==> src/rtl/w_stream_pkg.sv <==
// Shared constants for the w_stream_gen serial pattern generator:
// FSM state encodings and default widths.
package w_stream_pkg;

    localparam int PAT_W_DEF = 8;
    localparam int LEN_W_DEF = 4;
    localparam int HIT_W_DEF = 8;

    localparam logic [1:0] ST_IDLE  = 2'd0;
    localparam logic [1:0] ST_SHIFT = 2'd1;
    localparam logic [1:0] ST_DONE  = 2'd2;

endpackage

==> src/rtl/w_stream_gen_if.sv <==
// Load channel of w_stream_gen: pattern, length and repeat flag with a
// valid/ready handshake.
interface w_stream_gen_if #(
    parameter int PAT_W = 8,
    parameter int LEN_W = 4
);
    // A load transfers on a rising clock edge where load_valid && load_ready.
    // The master holds load_valid and the payload stable until that edge;
    // a load offered while load_ready is low is neither accepted nor queued.
    logic             load_valid;
    logic             load_ready;
    logic [PAT_W-1:0] pattern;
    logic [LEN_W-1:0] length;
    logic             repeat_en;

    modport master (
        output load_valid, pattern, length, repeat_en,
        input  load_ready
    );

    modport slave (
        input  load_valid, pattern, length, repeat_en,
        output load_ready
    );
endinterface

==> src/rtl/w_stream_gen_edge_hit_counter.sv <==
// Registers sig_in, detects rising edges and keeps a saturating tally of
// them. clr takes priority over a hit landing on the same edge.
module edge_hit_counter #(
    parameter int HIT_W = 8
) (
    input  logic             clock,
    input  logic             reset,
    input  logic             clr,
    input  logic             sig_in,
    output logic [HIT_W-1:0] hits
);

    logic             sig_d, sig_q;
    logic [HIT_W-1:0] hits_d, hits_q;
    logic             hit;

    always_comb begin
        sig_d  = sig_in;
        hit    = sig_in && !sig_q;
        hits_d = hits_q;
        if (clr) begin
            hits_d = '0;
        end else if (hit && (hits_q != {HIT_W{1'b1}})) begin
            hits_d = hits_q + HIT_W'(1);
        end
    end

    always_ff @(posedge clock or posedge reset) begin
        if (reset) begin
            sig_q  <= 1'b0;
            hits_q <= '0;
        end else begin
            sig_q  <= sig_d;
            hits_q <= hits_d;
        end
    end

    assign hits = hits_q;

endmodule

==> src/rtl/w_stream_gen.sv <==
// Serialises a loaded pattern MSB first onto w, optionally repeating with
// no gap, and tallies rising edges of the downstream counter's output.
module w_stream_gen
    import w_stream_pkg::*;
#(
    parameter int PAT_W = PAT_W_DEF,
    parameter int LEN_W = LEN_W_DEF,
    parameter int HIT_W = HIT_W_DEF
) (
    input  logic             clock,
    input  logic             reset,
    w_stream_gen_if.slave    ld,
    input  logic             stop,
    output logic             w,
    output logic             busy,
    output logic             done,
    output logic [1:0]       state,
    input  logic             count_in,
    output logic [HIT_W-1:0] count_hits
);

    logic [1:0]       state_d, state_q;
    logic             w_d, w_q;
    logic             done_d, done_q;
    logic             rep_d, rep_q;
    logic [PAT_W-1:0] shreg_d, shreg_q;
    logic [PAT_W-1:0] saved_d, saved_q;
    logic [LEN_W-1:0] rem_d, rem_q;
    logic [LEN_W-1:0] len_d, len_q;
    logic [LEN_W-1:0] eff_len;
    logic             accept;

    assign eff_len = (ld.length > LEN_W'(PAT_W)) ? LEN_W'(PAT_W) : ld.length;
    // Zero-length loads are dropped without touching any state.
    assign accept  = ld.load_valid && (state_q == ST_IDLE) && (ld.length != '0);

    always_comb begin
        state_d = state_q;
        w_d     = w_q;
        done_d  = done_q;
        rep_d   = rep_q;
        shreg_d = shreg_q;
        saved_d = saved_q;
        rem_d   = rem_q;
        len_d   = len_q;
        case (state_q)
            ST_IDLE: begin
                w_d    = 1'b0;
                done_d = 1'b0;
                if (accept) begin
                    w_d     = ld.pattern[PAT_W-1];
                    shreg_d = ld.pattern << 1;
                    saved_d = ld.pattern;
                    rem_d   = eff_len - LEN_W'(1);
                    len_d   = eff_len;
                    rep_d   = ld.repeat_en;
                    state_d = ST_SHIFT;
                end
            end
            ST_SHIFT: begin
                if (stop) begin
                    w_d     = 1'b0;
                    state_d = ST_IDLE;
                end else if (rem_q != '0) begin
                    w_d     = shreg_q[PAT_W-1];
                    shreg_d = shreg_q << 1;
                    rem_d   = rem_q - LEN_W'(1);
                end else if (rep_q) begin
                    w_d     = saved_q[PAT_W-1];
                    shreg_d = saved_q << 1;
                    rem_d   = len_q - LEN_W'(1);
                end else begin
                    w_d     = 1'b0;
                    done_d  = 1'b1;
                    state_d = ST_DONE;
                end
            end
            ST_DONE: begin
                done_d  = 1'b0;
                state_d = ST_IDLE;
            end
            default: begin
                w_d     = 1'b0;
                done_d  = 1'b0;
                state_d = ST_IDLE;
            end
        endcase
    end

    always_ff @(posedge clock or posedge reset) begin
        if (reset) begin
            state_q <= ST_IDLE;
            w_q     <= 1'b0;
            done_q  <= 1'b0;
            rep_q   <= 1'b0;
            shreg_q <= '0;
            saved_q <= '0;
            rem_q   <= '0;
            len_q   <= '0;
        end else begin
            state_q <= state_d;
            w_q     <= w_d;
            done_q  <= done_d;
            rep_q   <= rep_d;
            shreg_q <= shreg_d;
            saved_q <= saved_d;
            rem_q   <= rem_d;
            len_q   <= len_d;
        end
    end

    edge_hit_counter #(.HIT_W(HIT_W)) u_hits (
        .clock  (clock),
        .reset  (reset),
        .clr    (accept),
        .sig_in (count_in),
        .hits   (count_hits)
    );

    assign ld.load_ready = (state_q == ST_IDLE);
    assign busy          = (state_q != ST_IDLE);
    assign w             = w_q;
    assign done          = done_q;
    assign state         = state_q;

endmodule

==> src/flat_wrapper.sv <==
// flat-port wrapper written by rule: the top's interface ports become plain ports
module w_stream_gen_flat import w_stream_pkg::*;
#(
    parameter int PAT_W = PAT_W_DEF,
    parameter int LEN_W = LEN_W_DEF,
    parameter int HIT_W = HIT_W_DEF
)
  (clock, reset, stop, w, busy, done, state, count_in, count_hits, ld_load_valid, ld_pattern, ld_length, ld_repeat_en, ld_load_ready);
  w_stream_gen_if #(.PAT_W(PAT_W), .LEN_W(LEN_W)) ld_i ();
  input  logic clock;
  input  logic reset;
  input  logic stop;
  output logic w;
  output logic busy;
  output logic done;
  output logic [1:0] state;
  input  logic count_in;
  output logic [HIT_W-1:0] count_hits;
  input wire logic [$bits(ld_i.load_valid)-1:0] ld_load_valid;
  input wire logic [$bits(ld_i.pattern)-1:0] ld_pattern;
  input wire logic [$bits(ld_i.length)-1:0] ld_length;
  input wire logic [$bits(ld_i.repeat_en)-1:0] ld_repeat_en;
  output wire logic [$bits(ld_i.load_ready)-1:0] ld_load_ready;
  assign ld_i.load_valid = ld_load_valid;
  assign ld_i.pattern = ld_pattern;
  assign ld_i.length = ld_length;
  assign ld_i.repeat_en = ld_repeat_en;
  assign ld_load_ready = ld_i.load_ready;
  w_stream_gen #(.PAT_W(PAT_W), .LEN_W(LEN_W), .HIT_W(HIT_W)) u_core (.clock(clock), .reset(reset), .ld(ld_i), .stop(stop), .w(w), .busy(busy), .done(done), .state(state), .count_in(count_in), .count_hits(count_hits));
endmodule
==> config.mk <==
export PLATFORM = ihp-sg13g2
export DESIGN_NAME = w_stream_gen_flat
export DESIGN_NICKNAME = d
export VERILOG_FILES = /design/src/rtl/w_stream_pkg.sv /design/src/rtl/w_stream_gen_if.sv /design/src/rtl/w_stream_gen_edge_hit_counter.sv /design/src/rtl/w_stream_gen.sv /design/src/flat_wrapper.sv
export SDC_FILE = /design/constraint.sdc
export NUM_CORES = 1
export LEC_CHECK = 0
export BUFFER_PORTS_ARGS = -buffer_cell sg13g2_buf_1
export CORE_MARGIN = 30
export CORE_UTILIZATION = 37
export CTS_BUF_LIST = sg13g2_buf_4
export CTS_CLUSTER_DIAMETER = 60
export CTS_CLUSTER_SIZE = 4
export DETAILED_ROUTE_END_ITERATION = 8
export PLACE_DENSITY_LB_ADDON = 0.08
export SYNTH_ARGS = -nofsm -noshare
export SYNTH_HDL_FRONTEND = slang
export SYNTH_HIERARCHICAL = 1
export SYNTH_SLANG_ARGS = --single-unit
==> constraint.sdc <==
create_clock -name clock -period 2.8 [get_ports clock]
set_input_delay 0 -clock clock [delete_from_list [all_inputs] [get_ports clock]]
set_output_delay 0 -clock clock [all_outputs]
set_load 0.005 [all_outputs]
==> flow_summary_export.csv, run 1 <==
group,metric,value,unit
outcome,outcome,"completed",
drt,wl,6900,um
finish,fin_nets,277,
timing,slew_headroom,0.873,
global_routing,overflow,0,
clock_tree,clock_latency,0.23,ns
floorplanning,num_rows,25,
setup_path,slowest_delay,0.30,ns
synthesis,ys_ff_latch,37,
synthesis,syn_inst,195,
floorplanning,dieArea,24500,um2
timing,rsz0062_at_grt,"false",
synthesis,yosysSeqAreaShare,0.527,
synthesis,syn-num-nets,213,
run,maxCapViolations,0,
setup_path,worstSetupPathType,"reg2reg",
setup_path,startpoint_type,"register",
pwr,cellPowerDensity,371,nW/um2
timing,post-route-period-util,0.560,
floorplanning,core,9070,um2
placement,placed_area,3670,um2
timing,fin_skew,0.00425,ns
worst_hold_path,hold_depth,3,
global_routing,grt_pass1_vias,1629,
drt,avgRoutedWirePerCell,26.5,um
synthesis,synth_mux_area_frac,0.0876,
global_routing,grt_max_degree,9,
clock_tree,cts_tree,"built",
setup_path,cp.depth,8,
global_routing,grt_pass1_wl,10600,um
clock_tree,cts-buffers-inserted,9,
setup_path,cp_num_buf_inv,3,
clock_tree,cts-root-buf,"buf_4",
floorplanning,start_util,0.379,
drt,dr.pass1.iters,4,
timing,tightest_slew,0.317,ns
floorplanning,tap-cell-count,0,
pwr,p_leak,0.331,uW
synthesis,synth_compound_area_frac,0.115,
finish,nFillCells,569,
global_routing,track_usage,0.0400,
placement,place_congestion,0.479,
worst_hold_path,timing.hold.worst.class,"in2reg",
global_routing,antenna_found_initial,0,
drt,route.antenna.remaining_nets,0,
timing,finalSetupViolCount,0,
timing,max_freq,638,MHz
finish,antenna_cells,0,
finish,layout.cells.most_common_list,"buf_1 (45), dfrbpq_1 (37), nand2_1 (20)",
floorplanning,die_x,156,um
setup_path,crit_path_cell_trace,"nor2b_1, nand2_1, o21ai_1, buf_1, buf_1, o21ai_1, a22oi_1, inv_1",
synthesis,synthXorXnorAreaFrac,0.0169,
finish,multi_input_area,1460,um2
synthesis,netlist_area,3440,um2
setup_path,rrSetupSlack,1.23,ns
placement,io_buffers,31,
synthesis,synth_comb_area_leader,"simple AND/OR/NAND/NOR gates",
timing,min_period,1.57,ns
setup_path,reg2reg_depth,8,
clock_tree,htreeDepth,3,
floorplanning,ios,32,
setup_path,critPathSlowestCell,"o21ai_1",
pwr,vdd_drop_max,2180,uV
synthesis,yosysWarnings,5,
clock_tree,clock_sinks,37,
finish,final_cell_area,4040,um2
synthesis,yosysUniqueCellTypes,31,
setup_path,arrival,1.68,ns
setup_path,critPathTopFamily,"compound AO/OA/AOI/OAI gates",
timing,hold_viol,0,
synthesis,avgSynthCellArea,17.6,um2
drt,drcViolationCount,0,
clock_tree,cts_setup_buffers,0,
drt,route.vias.total,1528,
clock_tree,clockBufferDepth,2,
setup_path,crit_path_end_kind,"register",
setup_path,path_max_fanout,8,
finish,final_common_cell,"buf_1",
synthesis,synth-simple-area-share,0.206,
finish,seq_area,1810,um2
clock_tree,path_clk_slew,0.04,ns
floorplanning,die_y,156,um
finish,drive_gt1_frac,0.0808,
placement,hpwl,5320,um
drt,vias_per_cell,5.88,
timing,drv_slew,0,
drt,drt_iter0_drc,66,
timing,fanout_violations,0,
timing,tns,0,ns
finish,syn_to_final_growth,17.6,%
setup_path,required,2.92,ns
==> power by group <==
part           switching, uW  internal [uW]
clock network            124            121
logic                    138            152
registers               65.6            899
total                    327           1170
==> worst register-to-register path, stage delays in order, from the launching register on <==
cell,delay (ns)
dfrbpq_1,0.22
nor2b_1,0.22
nand2_1,0.14
o21ai_1,0.30
buf_1,0.22
buf_1,0.18
o21ai_1,0.07
a22oi_1,0.09
inv_1,0.04
==> cells in the mapped netlist, drive strengths merged <==
| cell type | number | area share |
|---|---|---|
| xnor2 | 1 | 0.0042 |
| and2 | 10 | 0.026 |
| xor2 | 3 | 0.013 |
| mux2 | 16 | 0.088 |
| dfrbpq | 37 | 0.53 |
| or2 | 1 | 0.0026 |
| a21o | 1 | 0.0037 |
| nor3 | 7 | 0.021 |
| and4 | 2 | 0.0084 |
| nor4 | 2 | 0.0095 |
| or4 | 1 | 0.0042 |
| inv | 12 | 0.019 |
| nand2 | 21 | 0.045 |
| a21oi | 18 | 0.047 |
| a22oi | 6 | 0.019 |
| nor2 | 15 | 0.032 |
| nor2b | 6 | 0.017 |
| nand3 | 5 | 0.013 |
| or3 | 1 | 0.0042 |
| o21ai | 17 | 0.045 |
| nand2b | 4 | 0.012 |
| nand3b | 3 | 0.011 |
| buf | 6 | 0.028 |
==> flip-flops by register name, indices dropped and copies added (netlist names) <==
signal / count
u_core/saved_q: 8
u_core/u_hits/hits: 8
u_core/shreg_q: 7
u_core/len_q: 4
u_core/rem_q: 4
u_core/state: 2
u_core/done: 1
u_core/rep_q: 1
u_core/u_hits/sig_q: 1
u_core/w: 1
==> per-stage QoR <==
stage               worst slack (ns)  hold WS, ns  utilization  total power [uW]  std cells
floorplan                       1.66       0.0322            -              1180        195
global placement                1.31        0.120        0.404              1250        234
detailed placement              1.21        0.120        0.404              1260        234
CTS                             1.21       0.0122        0.446              1510        260
global route                    1.04       0.0193        0.446              1570        260
finish                          1.23       0.0257        0.446              1500        260
==> final timing paths <==
| kind | start | end |
|---|---|---|
| worst max-delay path | u_core/state[0] | u_core/rem_q[1] |
| worst min-delay path | ld_length[0] | u_core/len_q[0] |
| worst max register to register | u_core/state[0] | u_core/rem_q[1] |
| worst min register to register | u_core/len_q[3] | u_core/len_q[3] |
| max in group asynchronous | reset | u_core/shreg_q[2] |
| min in group asynchronous | reset | u_core/u_hits/sig_q |
==> per-layer routing <==
| layer | wire (um) | global-route usage | vias to the layer above | share of wire |
|---|---|---|---|---|
| Metal5 | 0 | 0 | - | 0 |
| Metal4 | 24 | 0 | 0 | 0.0035 |
| Metal3 | 3000 | 0.0635 | 6 | 0.43 |
| Metal2 | 3880 | 0.100 | 693 | 0.56 |
| Metal1 | - | - | 829 | - |
==> cell families after synthesis <==
logic type	Yosys count
XOR/XNOR	4
AO/OA/AOI/OAI	42
flip-flops	37
buffers and inverters	18
multiplexers	16
AND/OR/NAND/NOR	78
==> final cells by class <==
cell class              count  share of cell area
repair buffers             59               0.137
inverters                  12              0.0162
flip-flops and latches     37               0.448
multi-input cells         140               0.362
clock buffers               9              0.0323
clock inverters             3             0.00404
==> timing repair <==
| item | CTS | global route |
|---|---|---|
| hold endpoints to repair | 14 | 0 |
| hold buffers | 14 | 0 |
| endpoints found under the setup margin | 0 | 0 |
| gates resized for setup | 0 | 0 |
(Power assumes the default switching activity.)
==> inputs of run 2 (changes only) <==
==> constraint.sdc (replaced) <==
create_clock -name clock -period 1.48 [get_ports clock]
set_input_delay 0 -clock clock [delete_from_list [all_inputs] [get_ports clock]]
set_output_delay 0 -clock clock [all_outputs]
set_load 0.005 [all_outputs]
==> run 2 against run 1 <==
Core utilization is essentially flat; clock skew is essentially flat; cell area is essentially flat; clock power grew 89%; sequential share of layout area is essentially flat; via count shrank 0.65%; critical path type unchanged.
==> flow_summary_export.csv, run 2 (same netlist as run 1, synthesis figures left out) <==
group,metric,value,unit
finish,final_common_cell,"buf_1",
global_routing,overflow,0,
placement,place_congestion,0.481,
global_routing,track_usage,0.0389,
setup_path,r2r-start,"u_core/state[0]",
floorplanning,dieArea,24500,um2
drt,metal2_length,3600,um
worst_hold_path,hp-start,"ld_length[0]",
timing,post-route-period-util,0.819,
finish,fin_nets,278,
worst_hold_path,hold_depth,3,
clock_tree,htreeDepth,3,
drt,drt_iter0_drc,65,
clock_tree,cts_tree,"built",
finish,antenna_cells,0,
timing,max_freq,825,MHz
worst_hold_path,timing.hold.worst.class,"in2reg",
clock_tree,clockBufferDepth,2,
setup_path,required,1.59,ns
drt,dr.pass1.iters,3,
floorplanning,num_rows,25,
drt,metal3_wirelength,3080,um
finish,drive_gt1_frac,0.0805,
finish,syn_to_final_growth,17.6,%
timing,slew_headroom,0.891,
setup_path,rrSetupSlack,0.27,ns
worst_hold_path,hold_end,"u_core/len_q[0]",
placement,io_buffers,31,
floorplanning,start_util,0.379,
setup_path,path_max_fanout,7,
timing,min_period,1.21,ns
finish,layout.cells.most_common_list,"buf_1 (47), dfrbpq_1 (37), nand2_1 (20)",
setup_path,r2r_end,"u_core/rem_q[1]",
pwr,switching_share,0.216,
timing,hold_viol,0,
timing,tightest_slew,0.273,ns
timing,drv_slew,0,
setup_path,reg2reg_depth,8,
drt,wl_metal4,33,um
pwr,p_leak,0.327,uW
setup_path,arrival,1.32,ns
clock_tree,cts-buffers-inserted,9,
clock_tree,clock_latency,0.23,ns
floorplanning,tap-cell-count,0,
floorplanning,ios,32,
pwr,cellPowerDensity,701,nW/um2
drt,avgRoutedWirePerCell,25.7,um
clock_tree,holdBufCountCts,13,
pwr,p_int,2220,uW
floorplanning,die_y,156,um
drt,wl,6710,um
clock_tree,cts-resized-gates,0,
timing,tns,0,ns
clock_tree,cts-root-buf,"buf_4",
pwr,clkPwrFrac,0.164,
pwr,power_frac_comb,0.193,
setup_path,crit_path_end_kind,"register",
drt,vias_per_cell,5.82,
clock_tree,path_clk_slew,0.04,ns
timing,hold_ws,0.0142,ns
clock_tree,clock_sinks,37,
run,maxCapViolations,0,
drt,route.vias.total,1518,
global_routing,grt_max_degree,9,
clock_tree,cts_setup_buffers,0,
drt,drcViolationCount,0,
global_routing,grt_pass1_wl,10400,um
drt,route.antenna.remaining_nets,0,
pwr,sequentialPowerShare,0.643,
setup_path,startpoint_type,"register",
timing,finalSetupViolCount,0,
pwr,switchingPower,613,uW
placement,hpwl,5260,um
outcome,outcome,"completed",
global_routing,grt_pass1_vias,1635,
timing,fanout_violations,0,
global_routing,antenna_found_initial,0,
timing,finalWorstSetupSlack,0.268,ns
placement,preCtsSetupSlack,0.268,ns
setup_path,worstSetupPathType,"reg2reg",
pwr,vdd_drop_max,5350,uV
pwr,power,2830,uW
timing,fin_skew,0.00439,ns
floorplanning,die_x,156,um
floorplanning,core,9070,um2
timing,rsz0062_at_grt,"false",
-- run 2: changes by cell type in the layout (fill, tap and decap cells not counted) --
cell | before | now
dlygate4sd3_1 | 14 | 13
buf_1 | 45 | 47
-- run 2: area by class of cell --
class / count / area (um2)
Inverter: 12 / 65.3
Clock buffer: 9 / 131
Clock inverter: 3 / 16.3
Fill cell: 579 / 5030
Multi-Input combinational cell: 140 / 1460
Sequential cell: 37 / 1810
Timing Repair Buffer: 60 / 553
-- run 2: how the worst max path moves through the flow --
stage | from | end | cells past startpoint
after CTS | u_core/state[0] | u_core/rem_q[2] | 8
after global routing | u_core/state[1] | u_core/rem_q[2] | 8
final | u_core/state[0] | u_core/rem_q[1] | 8
after global placement | u_core/state[0] | u_core/rem_q[1] | 8
after detailed placement | u_core/state[0] | u_core/rem_q[2] | 8
after floorplan | u_core/rem_q[3] | u_core/rem_q[1] | 7
-- run 2: critical path: stages, from the launching register on --
cell      delay [ns]
dfrbpq_1        0.22
or2_1           0.13
inv_1           0.05
nand3_1         0.15
o21ai_1         0.08
buf_1           0.17
buf_1           0.17
a22oi_1         0.09
inv_1           0.03
-- run 2: metal layers --
metal,global-route usage,vias up,part of all wire
Metal1,-,824,-
Metal2,0.0937,688,0.54
Metal3,0.0650,6,0.46
Metal4,0,0,0.0049
Metal5,0,-,0
-- run 2: stage by stage --
| step | area [um2] | util | std cells |
|---|---|---|---|
| finish | 4040 | 0.446 | 261 |
| detailed placement | 3680 | 0.406 | 236 |
| CTS | 4040 | 0.446 | 261 |
| global route | 4040 | 0.446 | 261 |
| global placement | 3680 | 0.406 | 236 |
| floorplan | 3440 | - | 195 |
-- run 2: power by group through the flow --
| stage | Sequential, uW | Combinational, uW | Clock (uW) |
|---|---|---|---|
| 5_1_grt | 1850 | 613 | 518 |
| 3_3_place_gp | 1840 | 528 | 0 |
| 2_1_floorplan | 1800 | 431 | 0 |
| 4_1_cts | 1830 | 558 | 478 |
| 6_report | 1820 | 548 | 464 |
| 3_5_place_dp | 1840 | 533 | 0 |
==> inputs of run 3 (changes only) <==
==> constraint.sdc (replaced) <==
create_clock -name clock -period 1.1 [get_ports clock]
set_input_delay 0 -clock clock [delete_from_list [all_inputs] [get_ports clock]]
set_output_delay 0 -clock clock [all_outputs]
set_load 0.005 [all_outputs]
==> run 3 against run 2 <==
The flow now finishes with violations (setup timing); worst setup slack got worse by 0.27 ns; sequential power increased by 36%; combinational power increased by 70%; power increased by 43%; clock skew increased by 0.0037 ns; core utilization increased by 3.5 points; cell count increased by 11%; highest routed layer unchanged; critical path type unchanged; via count increased by 13%; critical endpoint is now u_core/shreg_q[6]; worst hold slack improved by 0.024 ns.
==> flow_summary_export.csv, run 3 (same netlist as run 1, synthesis figures left out) <==
group,metric,value,unit
finish,drive_gt1_frac,0.159,
worst_hold_path,timing.hold.worst.class,"in2reg",
setup_path,crit_path_end_kind,"register",
drt,avgRoutedWirePerCell,25.4,um
pwr,vdd_drop_max,5060,uV
floorplanning,tap-cell-count,0,
finish,layoutNonFillerInstCount,290,
outcome,violations,"setup timing",
placement,io_buffers,31,
setup_path,path_max_fanout,8,
finish,fin_nets,303,
timing,tns,-0.00270,ns
finish,syn_to_final_growth,26.7,%
clock_tree,clock_sinks,37,
timing,finalSetupViolCount,1,
clock_tree,cts_tree,"built",
floorplanning,num_rows,25,
floorplanning,die_x,156,um
setup_path,startpoint_type,"register",
placement,dpl.cell_count,248,
floorplanning,ios,32,
clock_tree,path_clk_slew,0.04,ns
global_routing,overflow,0,
worst_hold_path,hp-start,"ld_length[1]",
drt,wl,7370,um
setup_path,worstSetupPathType,"reg2reg",
finish,final_common_cell,"buf_1",
floorplanning,die_y,156,um
pwr,power,4050,uW
finish,nFillCells,539,
floorplanning,core,9070,um2
drt,route.antenna.remaining_nets,0,
finish,fin_util,0.480,
global_routing,grt_pass1_wl,11300,um
drt,route.vias.total,1708,
timing,rsz0062_at_grt,"true",
setup_path,required,1.21,ns
finish,layout.cells.most_common_list,"buf_1 (57), dfrbpq_1 (32), inv_1 (19), nand2_1 (19), a21oi_1 (18)",
timing,max_freq,907,MHz
timing,finalWorstSetupSlack,-0.00270,ns
drt,dr.pass1.iters,4,
timing,fanout_violations,0,
clock_tree,htreeDepth,3,
clock_tree,cts-root-buf,"buf_4",
placement,place_congestion,0.499,
timing,hold_viol,0,
clock_tree,clock_latency,0.23,ns
drt,drt_iter0_drc,98,
timing,min_period,1.10,ns
global_routing,antenna_found_initial,0,
clock_tree,clockBufferDepth,2,
placement,preCtsSetupSlack,-0.00754,ns
clock_tree,cts-buffers-inserted,9,
timing,slew_headroom,0.899,
timing,fin_skew,0.00808,ns
timing,tightest_slew,0.252,ns
placement,hpwl,5670,um
global_routing,grt_max_degree,9,
global_routing,track_usage,0.0424,
global_routing,grt_pass1_vias,1731,
drt,vias_per_cell,5.89,
setup_path,r2r-start,"u_core/rem_q[1]",
setup_path,crit_start,"u_core/rem_q[1]",
outcome,outcome,"finished with violations",
floorplanning,dieArea,24500,um2
floorplanning,start_util,0.379,
finish,antenna_cells,0,
pwr,p_leak,0.321,uW
pwr,cellPowerDensity,929,nW/um2
timing,drv_slew,0,
setup_path,arrival,1.22,ns
run,maxCapViolations,0,
drt,drcViolationCount,0,
timing,post-route-period-util,1.00,
[run 3: per-layer routing]
| metal | track usage | vias up | wire, um |
|---|---|---|---|
| Metal4 | 0.00262 | 0 | 215 |
| Metal1 | - | 886 | - |
| Metal2 | 0.107 | 782 | 4080 |
| Metal5 | 0 | - | 0 |
| Metal3 | 0.0651 | 40 | 3070 |
[run 3: what timing repair did]
action	CTS	global route
setup buffers	0	13
endpoints found under the hold margin	13	0
hold buffers	13	0
cloned	0	0
gates resized for setup	3	17
pin swaps	1	7
endpoints found under the setup margin	11	21
[run 3: final cells by class]
cell class | count | area, um2 | share of cell area
Multi-Input combinational cell | 140 | 1480 | 0.341
Clock buffer | 9 | 131 | 0.0300
Clock inverter | 7 | 38.1 | 0.00875
Inverter | 12 | 65.3 | 0.0150
Sequential cell | 37 | 1820 | 0.418
Timing Repair Buffer | 85 | 816 | 0.187
[run 3: path summary, 6_finish.rpt]
| kind | endpoint | slack, ns | depth (start not counted) |
|---|---|---|---|
| max reg2reg | u_core/shreg_q[6] | -0.003 | 8 |
| max in group asynchronous | u_core/rem_q[3] | 0.29 | 4 |
| min | u_core/len_q[1] | 0.04 | 4 |
| min in group asynchronous | u_core/u_hits/hits[7] | 0.36 | 3 |
| min reg2reg | u_core/done | 0.29 | 2 |
| max | u_core/shreg_q[6] | -0.003 | 8 |
[run 3: metrics by stage]
stage / instance area, um2 / hold slack [ns]
after floorplan: 3440 / 0.0322
after global placement: 3800 / 0.118
after detailed placement: 3800 / 0.126
after CTS: 4190 / 0.0338
after global routing: 4360 / 0.0435
final: 4360 / 0.0380
[run 3: report_power, final]
part           switching (uW)  internal [uW]
sequential                164           2300
clock                     327            319
combinational             422            512
total                     913           3130
[run 3: critical path, stage by stage, from the launching register on]
cell	delay [ns]
dfrbpq_2	0.21
nor4_2	0.18
buf_2	0.13
buf_8	0.09
buf_8	0.07
and2_1	0.08
a21oi_1	0.03
o21ai_1	0.10
mux2_2	0.12
